### config.mk
export PLATFORM = asap7
export DESIGN_NAME = pipeline_hazard_ctrl
export DESIGN_NICKNAME = d
export VERILOG_FILES = /design/src/rtl/pipeline_hazard_ctrl.sv
export SDC_FILE = /design/constraint.sdc
export NUM_CORES = 1
export LEC_CHECK = 0
export ABC_AREA = 1
export BUFFER_PORTS_ARGS = -buffer_cell BUFx4_ASAP7_75t_R
export CAP_MARGIN = 30
export CORE_UTILIZATION = 40
export CORNER = BC
export CTS_CLUSTER_SIZE = 10
export DETAILED_ROUTE_END_ITERATION = 12
export GPL_TIMING_DRIVEN = 0
export HOLD_SLACK_MARGIN = 3.0
export PLACE_DENSITY = 0.75
export SYNTH_ARGS = -nofsm -noshare
export SYNTH_HDL_FRONTEND = slang
export SYNTH_SLANG_ARGS = --single-unit
### constraint.sdc
# times in ps, capacitances in fF
create_clock -name clk -period 253 [get_ports clk]
set_clock_uncertainty 20 [all_clocks]
set_input_delay 50.6 -clock clk [delete_from_list [all_inputs] [get_ports clk]]
set_output_delay 50.6 -clock clk [all_outputs]
set_load 10 [all_outputs]
### src/rtl/pipeline_hazard_ctrl.sv
// Central stall/flush controller for the 5-stage MIPS pipeline.
// The enable/flush decode is combinational (Mealy). The memory-wait FSM,
// the wait counter, the stall counter and mem_timeout are clocked.
module pipeline_hazard_ctrl #(
  parameter int unsigned MEM_TIMEOUT = 255,
  parameter int unsigned CNT_W       = 32
) (
  input  logic             clk,
  input  logic             reset,
  input  logic [4:0]       ifid_rs,
  input  logic [4:0]       ifid_rt,
  input  logic             ifid_uses_rt,
  input  logic             idex_memread,
  input  logic [4:0]       idex_rt,
  input  logic             ex_branch_taken,
  input  logic             id_jump,
  input  logic             mem_access,
  input  logic             mem_ready,
  input  logic             err_clear,
  output logic             pc_en,
  output logic             ifid_en,
  output logic             ifid_flush,
  output logic             idex_en,
  output logic             idex_flush,
  output logic             exmem_en,
  output logic             memwb_bubble,
  output logic             mem_timeout,
  output logic [CNT_W-1:0] stall_count
);

  localparam int unsigned WAIT_W = (MEM_TIMEOUT > 1) ? $clog2(MEM_TIMEOUT) : 1;
  localparam logic [WAIT_W-1:0] WAIT_LAST = WAIT_W'(MEM_TIMEOUT - 1);

  typedef enum logic [1:0] {
    RUN     = 2'd0,
    MEMWAIT = 2'd1,
    FAULT   = 2'd2
  } state_t;

  state_t            state;
  state_t            state_next;
  logic [WAIT_W-1:0] wait_cnt;
  logic [WAIT_W-1:0] wait_cnt_next;
  logic              mem_stall;
  logic              load_use;

  // Hazard detection terms; a load to r0 never creates a dependency.
  assign mem_stall = mem_access & ~mem_ready & (state != FAULT);
  assign load_use  = idex_memread & (idex_rt != 5'd0) &
                     ((idex_rt == ifid_rs) | (ifid_uses_rt & (idex_rt == ifid_rt)));

  // Prioritized enable/flush decode: freeze > branch > load-use > jump.
  always_comb begin
    pc_en        = 1'b1;
    ifid_en      = 1'b1;
    ifid_flush   = 1'b0;
    idex_en      = 1'b1;
    idex_flush   = 1'b0;
    exmem_en     = 1'b1;
    memwb_bubble = 1'b0;
    if (!reset || (state == FAULT) || mem_stall) begin
      pc_en        = 1'b0;
      ifid_en      = 1'b0;
      idex_en      = 1'b0;
      exmem_en     = 1'b0;
      memwb_bubble = 1'b1;
    end else if (ex_branch_taken) begin
      ifid_flush = 1'b1;
      idex_flush = 1'b1;
    end else if (load_use) begin
      pc_en      = 1'b0;
      ifid_en    = 1'b0;
      idex_flush = 1'b1;
    end else if (id_jump) begin
      ifid_flush = 1'b1;
    end
  end

  // Memory-wait sequencing with timeout into FAULT.
  always_comb begin
    state_next    = state;
    wait_cnt_next = wait_cnt;
    unique case (state)
      RUN: begin
        if (mem_stall) begin
          state_next    = MEMWAIT;
          wait_cnt_next = WAIT_W'(1);
        end
      end
      MEMWAIT: begin
        if (mem_ready) begin
          state_next    = RUN;
          wait_cnt_next = '0;
        end else if (wait_cnt == WAIT_LAST) begin
          state_next = FAULT;
        end else begin
          wait_cnt_next = wait_cnt + WAIT_W'(1);
        end
      end
      FAULT: begin
        if (err_clear) begin
          state_next    = RUN;
          wait_cnt_next = '0;
        end
      end
      default: begin
        state_next    = RUN;
        wait_cnt_next = '0;
      end
    endcase
  end

  // FSM state, wait counter and registered fault flag.
  always_ff @(posedge clk or negedge reset) begin
    if (!reset) begin
      state       <= RUN;
      wait_cnt    <= '0;
      mem_timeout <= 1'b0;
    end else begin
      state       <= state_next;
      wait_cnt    <= wait_cnt_next;
      mem_timeout <= (state_next == FAULT);
    end
  end

  // Saturating count of cycles in which the PC did not advance.
  always_ff @(posedge clk or negedge reset) begin
    if (!reset) begin
      stall_count <= '0;
    end else if (!pc_en && (stall_count != {CNT_W{1'b1}})) begin
      stall_count <= stall_count + CNT_W'(1);
    end
  end

endmodule

==> metrics.txt, run 1 <==
status=complete, but fails checks; failing checks=setup timing; DRT iter0 DRCs=51; critical path class=reg -> out; vias in the first global route=3,518; fraction of layout cells with a size suffix above 1=0.323; Clock Tree Buf Depth=2; htree depth=2; Final period util=1.06; DRT Wirelength=958 µm; Worst-path clk slew=19 ps; Data arrival, critical path=197 ps; slowest CP cell=DFFASRHQNx1; n_diodes=0; peak supply drop=5.93 mV; Final ANT Viol Nets=0; CP endpoint kind=primary output; max-cap violations=0; DRT Pass-1 Iters=2; total CTS buffers=5; final instance area=63.4 µm²; crit path cell chain=INVx1 -> OA21x2 -> AND2x6 -> INVx6 -> AOI21x1 -> OA21x2 -> BUFx6f; gr ovfl total=0; Worst Slack Setup Final=-14.6 ps; DR DRC count=0; commonest non-fill, non-tap cell in the layout=OAI21x1; Final Non-Filler Cells=589; Final setup viols=5; synthesized instance count=383; Most common cell on crit path=OA21x2; die extent in x=13.2 µm; Seq cells post-synth=42; NumNets Final=530; die area=174 µm²; post-synthesis compound-gate area fraction=0.250; crit-path max FO=4; Area Growth Syn to Fin=26.9%; I/O Buffers=62; area taken by multi-input logic gates=29.0 µm²; GPL Wtd Cong=0.549; Leakage=0.0369 µW; Fill cells=617; Max Clock Freq=3.74 GHz; largest net degree at the start of global routing=43; pre-CTS setup slack=-65.0 ps; GRT Total Usage=0.0699; Simple-Gate Fraction of Synth Area=0.243; Clock Tree Root=BUFx4; Worst Path Required=182 ps; clock sink count=42; yosys warns=1; commonest non-fill, non-tap cells in the layout=OAI21x1 (75), INVx1 (61), BUFx4 (60), DFFASRHQNx1 (42), TIEHIx1 (42); Initial Util=0.406; first-pass GRT wire length=1620 µm; CTS tree=built; fraction of the mapped netlist area in adder cells=0; DP HPWL=748 µm; relative slew slack=0.549; Vias=3,602; Tmin final=268 ps; Ports=64; Worst Tran Pin Value=144 ps; startpoint types=flop; synthesized cell area=50.0 µm²; CORE AREA=123 µm²; Worst-Skew Late Latency=44 ps; Die Y=13.2 µm; sequential cell area=15.9 µm²; Avg Vias per Cell=6.12; Hold Crit Class=in -> reg; RSZ-0062 raised after global routing=yes; Distinct cells, synth=34; sequential element share of the synthesized area=0.319; row cnt=41; Fin. Hold Viols=0; fin. max-slew vios=0; post-placement cell count=568; WL per Instance=1.63 µm; r2r setup slk=9 ps; P per Cell Area=10,800 mW/mm²; Worst path max stage delay=47 ps; Area after DPL=60.9 µm²; xor/xnor share of the synthesized area=0.0867; largest family of logic cells by synthesized area=compound AO/OA/AOI/OAI gates; Mean Syn Cell Area=0.130 µm²
## worst max-delay path, delay by kind of cell (launching register included)
family,cells,cell delay [ps]
simple gates,1,18
compound gates,3,54
flops,1,47
buf+inv,3,32
## power breakdown
group | switching (µW) | internal [µW]
Clock | 88.3 | 94.2
Combinational | 181 | 122
Sequential | 22.2 | 179
## registers in the layout, summed over array words and instances, names as in the netlist
name and cells:
mem_timeout 1, stall_count 32, state 1, wait_cnt 8
## final cells by class
| type | count | share of cell area |
|---|---|---|
| tie cells | 42 | 0.0290 |
| well taps | 82 | 0.0377 |
| inverters | 68 | 0.0508 |
| flip-flops and latches | 42 | 0.251 |
| clock buffers | 7 | 0.0145 |
| repair buffers | 76 | 0.126 |
| multi-input cells | 257 | 0.458 |
| plain buffers | 14 | 0.0320 |
| clock inverters | 1 | 0.00138 |
## timing repair
action	in CTS	in global routing
setup buffers	7	6
resized for setup	12	2
setup endpoints to repair	34	34
pin swaps	1	3
hold buffers	1	0
endpoints found under the hold margin	42	0
## kinds of logic (layout without fill, tap and decap cells)
kind of cell / after synthesis / count (layout)
other: 1 / 42
buffers and inverters: 83 / 166
flip-flops: 42 / 42
AND/OR/NAND/NOR: 121 / 121
AO/OA/AOI/OAI: 109 / 109
XOR/XNOR: 27 / 27
## Yosys cell counts
library cell,count,area (µm²)
OAI21x1,75,8.75
INVx1,64,2.80
DFFASRHQNx1,42,15.9
NAND2x1,41,3.59
NOR2x1,30,2.62
XOR2x2,25,4.01
AO21x1,13,1.14
AND2x2,11,0.962
AND3x1,11,0.962
OA21x2,8,0.816
AOI21x1,7,0.816
BUFx2,5,0.365
AND4x1,4,0.408
BUFx3,4,0.350
NAND3x1,4,0.642
NOR2x2,4,0.583
AOI22x1,3,0.437
BUFx12f,3,0.787
BUFx6f,3,0.437
NAND2x2,3,0.437
NOR3x1,3,0.481
OR4x1,3,0.306
INVx2,2,0.117
NAND3x2,2,0.583
OAI22x1,2,0.292
OR2x2,2,0.175
XNOR2x2,2,0.321
AND2x4,1,0.146
AND5x1,1,0.117
AO211x2,1,0.233
INVx4,1,0.0875
INVx6,1,0.117
OR5x1,1,0.117
TIEHIx1,1,0.0437
## final timing paths
kind                                    to       startpoint  depth (start not counted)
setup / recovery                ifid_flush         state[0]                          7
hold / removal              stall_count[0]  ex_branch_taken                          4
setup reg to reg            stall_count[8]   stall_count[1]                          9
hold reg to reg            stall_count[31]  stall_count[31]                          1
max in group asynchronous  stall_count[29]            reset                          2
min in group asynchronous  stall_count[12]            reset                          2
## through the flow
step	utilization	TNS [ps]	total power [µW]	hold WS, ps
floorplan	-	-39.5	425	13.7
global placement	0.494	-406	491	16.8
detailed placement	0.494	-485	494	17.4
CTS	0.511	-72.3	687	15.1
global route	0.515	-90.4	711	15.8
finish	0.515	-50.3	687	16.3
## per-layer routing
| layer | wire length, µm | vias up | track usage |
|---|---|---|---|
| M1 | - | 1421 | - |
| M2 | 379 | 1996 | 0.157 |
| M3 | 472 | 160 | 0.142 |
| M4 | 93 | 25 | 0.0296 |
| M5 | 12 | 0 | 0.0124 |
| M6 | 0 | 0 | 0 |
| M7 | 0 | - | 0 |
Power figures use the tool's default switching activity.
==> inputs of run 2 (changes only) <==
--- a/config.mk
+++ b/config.mk
@@ -8,13 +8,13 @@
 export ABC_AREA = 1
 export BUFFER_PORTS_ARGS = -buffer_cell BUFx4_ASAP7_75t_R
 export CAP_MARGIN = 30
-export CORE_UTILIZATION = 40
+export CORE_UTILIZATION = 52
 export CORNER = BC
 export CTS_CLUSTER_SIZE = 10
 export DETAILED_ROUTE_END_ITERATION = 12
 export GPL_TIMING_DRIVEN = 0
 export HOLD_SLACK_MARGIN = 3.0
-export PLACE_DENSITY = 0.75
+export PLACE_DENSITY = 0.8
 export SYNTH_ARGS = -nofsm -noshare
 export SYNTH_HDL_FRONTEND = slang
 export SYNTH_SLANG_ARGS = --single-unit
==> run 2 against run 1 <==
  * First-iteration DRC count shrank 49%
  * Global-route usage grew 1.5 points
  * Register-to-register slack is essentially flat
  * The run still ends with setup timing unresolved
  * Routed wire length shrank 2.9%
  * Die area shrank 20%
  * Setup slack lost 3.3 ps
  * Largest power group unchanged
  * Total power shrank 2.8%
  * Final area shrank 0.11%
  * Sequential power is essentially flat
  * Maximum frequency shrank 1.2%
==> metrics.txt, run 2 (synthesis results as in run 1) <==
Worst-path clk slew=28 ps (+9 ps); CP top delay family=buffers and inverters; Die Y=11.8 µm (-10%); Clock Tree Buf Depth=2 (unchanged); row cnt=36 (-12%); startpoint types=flop; CP endpoint kind=primary output; GRT Total Usage=0.0850 (+0.0151); DRT iter0 DRCs=26 (-49%); worst hold slack=17.5 ps (+1.19 ps); WL M4=112 µm (+20%); n_diodes=0 (unchanged); final core utilization=0.667 (+0.152); I/O Buffers=62 (unchanged); final instance area=63.3 µm² (-0.11%); P_sw=287 µW (-1.8%); Clk pwr share=0.237 (-0.029); DP HPWL=714 µm (-4.5%); Avg Vias per Cell=6.20 (+1.3%); commonest non-fill, non-tap cells in the layout=OAI21x1 (75), INVx1 (60), BUFx4 (55), DFFASRHQNx1 (42), TIEHIx1 (42); Initial Util=0.526 (+0.120); fin. max-slew vios=0 (unchanged); htree depth=2 (unchanged); max-cap violations=0 (unchanged); CP bufs+invs=4 (+1); Largest Register=stall_count; DRT Wirelength=930 µm (-2.9%); WL per Instance=1.61 µm (-1.2%); M2 wire length=320 µm (-16%); fraction of layout cells with a size suffix above 1=0.325 (+0.00197); GPL Wtd Cong=0.536 (-2.4%); Area Growth Syn to Fin=26.7%; Worst Slack Setup Final=-17.9 ps (-3.32 ps); commonest non-fill, non-tap cell in the layout=OAI21x1; die extent in x=11.8 µm (-10%); critical path class=reg -> out; Ports=64 (unchanged); Clock Tree Root=BUFx2; Leakage=0.0371 µW (+0.53%); Final ANT Viol Nets=0 (unchanged); CTS tree=built; hold_sp=ex_branch_taken; slowest CP cell=DFFASRHQNx1; DRT Pass-1 Iters=4 (+2); Worst path max stage delay=47 ps (about the same); CORE AREA=95.0 µm² (-23%); largest net degree at the start of global routing=43 (unchanged); relative slew slack=0.550 (+0.00108); failing checks=setup timing; Hold Crit Class=in -> reg; Data arrival, critical path=200 ps (+3 ps); peak supply drop=4.12 mV (-31%); sw frac=0.429 (+0.00434); Final setup viols=5 (unchanged); Worst Path Required=182 ps (about the same); combinational power share=0.462 (+0.021); Vias=3,588 (-0.39%); internal cell power=381 µW (-3.5%); Largest regs=stall_count (32), wait_cnt (8); Worst setup startpoint=state[0]; Worst Tran Pin Value=144 ps (-0.345 ps); Final period util=1.07 (+0.0131); sequential share of power=0.301 (+0.008); M3 Wirelength=471 µm (-0.21%); clock sink count=42 (unchanged); first-pass GRT wire length=1540 µm (-4.7%); RSZ-0062 raised after global routing=yes; Tmin final=271 ps (+3.32 ps); total CTS buffers=5 (unchanged); Area after DPL=60.6 µm² (-0.48%); Max Clock Freq=3.69 GHz (-1.2%); vias in the first global route=3,398 (-3.4%); Worst-Skew Late Latency=40 ps (-4 ps); crit path cell chain=INVx1 -> OA21x2 -> AND2x6 -> INVx6 -> AOI21x1 -> BUFx6f -> OA21x2 -> BUFx6f; status=complete, but fails checks; DR DRC count=0 (unchanged); gr ovfl total=0 (unchanged); reg2reg start=stall_count[12]; P per Cell Area=10,500 mW/mm² (-2.7%); Fin. Hold Viols=0 (unchanged); crit-path max FO=4 (unchanged); max FFs per register=32 (unchanged); NumNets Final=530 (unchanged); die area=139 µm² (-20%)
## run 2: through the flow
stage	instances	setup slack, ps	setup TNS, ps	power [µW]
global placement	558	-64.7	-454	489
detailed placement	558	-66.3	-528	493
floorplan	424	-20.9	-39.5	425
CTS	574	-20.3	-55.0	662
global route	579	-25.5	-104	689
finish	579	-17.9	-64.1	668
## run 2: repair_timing
action,CTS,global route
pin swaps,1,2
endpoints found under the setup margin,35,36
hold endpoints to repair,42,0
setup buffers,7,5
gates resized for setup,16,6
hold buffers,1,0
## run 2: area by class of cell
class / instances / area [µm²]
fillers: 497 / 31.7
multi-input cells: 257 / 29.0
flip-flops and latches: 42 / 15.9
repair buffers: 75 / 8.16
inverters: 68 / 3.24
plain buffers: 15 / 2.19
well taps: 72 / 2.10
tie cells: 42 / 1.84
clock buffers: 8 / 0.846
## run 2: path summary, 6_finish.rpt
| path | to | slack (ps) | cells past startpoint |
|---|---|---|---|
| setup reg to reg | stall_count[20] | 8 | 9 |
| hold / removal | stall_count[0] | 18 | 4 |
| setup / recovery | ifid_flush | -18 | 8 |
| min in group asynchronous | stall_count[25] | 25 | 2 |
| max in group asynchronous | wait_cnt[6] | 157 | 2 |
| hold reg to reg | stall_count[31] | 18 | 1 |
## run 2: worst min-delay path, delay by kind of cell
kind	cells	cell delay, ps
buffers and inverters	1	16
and+or+nand+nor	2	14
AOI/OAI and AO/OA	1	10
## run 2: per-layer routing
layer	global-route usage	share of wire
M7	0	0
M3	0.178	0.51
M6	0	0
M5	0.0208	0.027
M4	0.0337	0.12
M2	0.182	0.34
## run 2: power groups by stage
stage,Sequential [µW],Clock (µW),Combinational [µW]
CTS,202,162,297
detailed placement,209,0,284
global placement,207,0,282
floorplan,206,0,219
global route,202,167,320
finish,201,158,308
==> inputs of run 3 (changes only) <==
--- a/config.mk
+++ b/config.mk
@@ -8,6 +8,7 @@
 export ABC_AREA = 1
 export BUFFER_PORTS_ARGS = -buffer_cell BUFx4_ASAP7_75t_R
 export CAP_MARGIN = 30
+export CORE_ASPECT_RATIO = 0.8
 export CORE_UTILIZATION = 52
 export CORNER = BC
 export CTS_CLUSTER_SIZE = 10
==> run 3 against run 2 <==
  * The flow still finishes with violations (setup timing)
  * Combinational power is essentially flat
  * First-iteration DRC count grew to 5.1 times the previous value
  * Core utilization is essentially flat
  * Routed wire length grew 1.7%
  * Clock power shrank 12%
  * Count of clock-buffer cells in the layout shrank 2
  * Final area shrank 0.85%
  * Critical endpoint unchanged
  * Largest power group unchanged
==> metrics.txt, run 3 (synthesis results as in run 1) <==
crit-path max FO=4 (unchanged); n_diodes=0 (unchanged); Ports=64 (unchanged); CTS tree=built; crit path cell chain=INVx1 -> OA21x2 -> AND2x6 -> INVx6 -> AOI21x1 -> BUFx6f -> OA21x2 -> BUFx6f; fraction of layout cells with a size suffix above 1=0.323 (-0.00267); status=complete, but fails checks; NumNets Final=529 (-0.19%); peak supply drop=4.95 mV (+20%); first-pass GRT wire length=1570 µm (+1.8%); commonest non-fill, non-tap cells in the layout=OAI21x1 (75), INVx1 (60), BUFx4 (59), DFFASRHQNx1 (42), TIEHIx1 (42); Worst path max stage delay=46 ps (about the same); Area after DPL=60.4 µm² (-0.39%); CORE AREA=94.2 µm² (-0.80%); critical path class=reg -> out; DRT iter0 DRCs=133 (+410%); clock sink count=42 (unchanged); Vias=3,583 (-0.14%); pre-CTS setup slack=-58.4 ps (+7.90 ps); CP top delay family=buffers and inverters; Final period util=1.09 (+0.0170); DRT Wirelength=946 µm (+1.7%); Initial Util=0.530 (+0.00423); Largest regs=stall_count (32), wait_cnt (8); final instance area=62.8 µm² (-0.85%); Clock Tree Buf Depth=2 (unchanged); I/O Buffers=62 (unchanged); Clock Tree Root=BUFx4; Fin Setup TNS=-82.6 ps (-18.5 ps); Fin. Hold Viols=0 (unchanged); Worst setup startpoint=state[0]; Avg Vias per Cell=6.30 (+1.6%); Final ANT Viol Nets=0 (unchanged); slowest CP cell=DFFASRHQNx1; Final setup viols=5 (unchanged); Tmin final=275 ps (+4.31 ps); htree depth=2 (unchanged); Largest Register=stall_count; reg2reg start=stall_count[0]; P per Cell Area=10,300 mW/mm² (-2.3%); r2r setup slk=7 ps (about the same); Area Growth Syn to Fin=25.6%; Leakage=0.0366 µW (-1.3%); relative slew slack=0.537 (-0.0125); Max Clock Freq=3.63 GHz (-1.6%); DP HPWL=739 µm (+3.4%); capture point of the worst path=ifid_flush; Worst Slack Setup Final=-22.2 ps (-4.31 ps); max-cap violations=0 (unchanged); failing checks=setup timing; die extent in x=13.0 µm (+9.8%); DR DRC count=0 (unchanged); row cnt=32 (-11%); commonest non-fill, non-tap cell in the layout=OAI21x1; Worst-Skew Late Latency=42 ps (+2 ps); largest net degree at the start of global routing=43 (unchanged); Worst Tran Pin Value=148 ps (+4.00 ps); Hold Crit Class=reg -> reg; Die Y=10.8 µm (-8.8%); final core utilization=0.666 (about the same); CP endpoint kind=primary output; max FFs per register=32 (unchanged); total CTS buffers=5 (unchanged); WL per Instance=1.66 µm (+3.5%); GRT Total Usage=0.0869 (+0.00198); die area=140 µm² (+0.17%); gr ovfl total=0 (unchanged); startpoint types=flop; vias in the first global route=3,431 (+0.97%); RSZ-0062 raised after global routing=yes; RR Endpoint=stall_count[13]; DRT Pass-1 Iters=2 (-2); Worst-path clk slew=19 ps (-8 ps); Data arrival, critical path=205 ps (+4 ps); GPL Wtd Cong=0.562 (+4.8%); Worst Path Required=182 ps (about the same); fin. max-slew vios=0 (unchanged); critical path depth=8 (unchanged); R2R cell count=9 (unchanged); CP bufs+invs=4 (unchanged)
==> run 3: cell types whose count changed in the layout (fill, tap and decap cells not counted) <==
cell	before	now
INVx4	1	2
BUFx4f	0	1
BUFx6f	12	11
BUFx8	1	0
BUFx4	55	59
BUFx12	1	0
BUFx2	11	6
==> run 3: worst reg2reg max path, stage delays in order, from the launching register on <==
cell	delay [ps]
DFFASRHQNx1	51
NOR2x2	16
NAND2x2	18
NOR2x2	19
NAND3x2	18
NOR2x2	18
NAND3x2	24
NAND2x2	13
BUFx6f	20
OAI21x1	15
==> run 3: cell type report <==
| cell class | instances | area [µm²] |
|---|---|---|
| Fill cell | 511 | 31.5 |
| Multi-Input combinational cell | 257 | 29.0 |
| Tap cell | 64 | 1.87 |
| Sequential cell | 42 | 15.9 |
| Clock inverter | 1 | 0.0875 |
| Timing Repair Buffer | 74 | 8.03 |
| Clock buffer | 6 | 0.583 |
| Inverter | 68 | 3.24 |
| Tie cell | 42 | 1.84 |
| Buffer | 15 | 2.19 |
==> run 3: repair_timing <==
| action | in CTS | in global routing |
|---|---|---|
| gates resized for setup | 14 | 8 |
| pin swaps | 3 | 0 |
| gates cloned | 0 | 0 |
| hold endpoints to repair | 42 | 0 |
| setup buffers | 8 | 4 |
| endpoints found under the setup margin | 34 | 35 |
| hold buffers | 1 | 0 |
==> run 3: stage by stage <==
stage	total power [µW]	cells	hold WS, ps
after floorplan	425	424	13.7
after global placement	490	550	17.0
after detailed placement	493	550	17.6
after CTS	641	566	17.0
after global routing	666	569	16.8
final	647	569	17.4
==> run 3: layer usage <==
layer,track usage,vias to the layer above,wire length [µm]
M1,-,1418,-
M3,0.172,189,457
M7,0,-,0
M6,0,0,0
M5,0.0131,0,18
M4,0.0396,27,111
M2,0.200,1949,359
==> run 3: worst min-delay path by stage <==
stage	startpoint	end	depth (start not counted)
finish	stall_count[31]	stall_count[31]	1
global route	mem_access	state[0]	4
CTS	mem_access	state[0]	4
detailed placement	stall_count[31]	stall_count[31]	1
global placement	stall_count[31]	stall_count[31]	1
floorplan	reset	mem_timeout	0
==> run 3: report_power, final <==
| group | switching, µW | internal [µW] | total [µW] |
|---|---|---|---|
| Sequential | 21.9 | 179 | 201 |
| Combinational | 183 | 124 | 307 |
| Clock | 83.8 | 55.2 | 139 |
| Total | 289 | 358 | 647 |
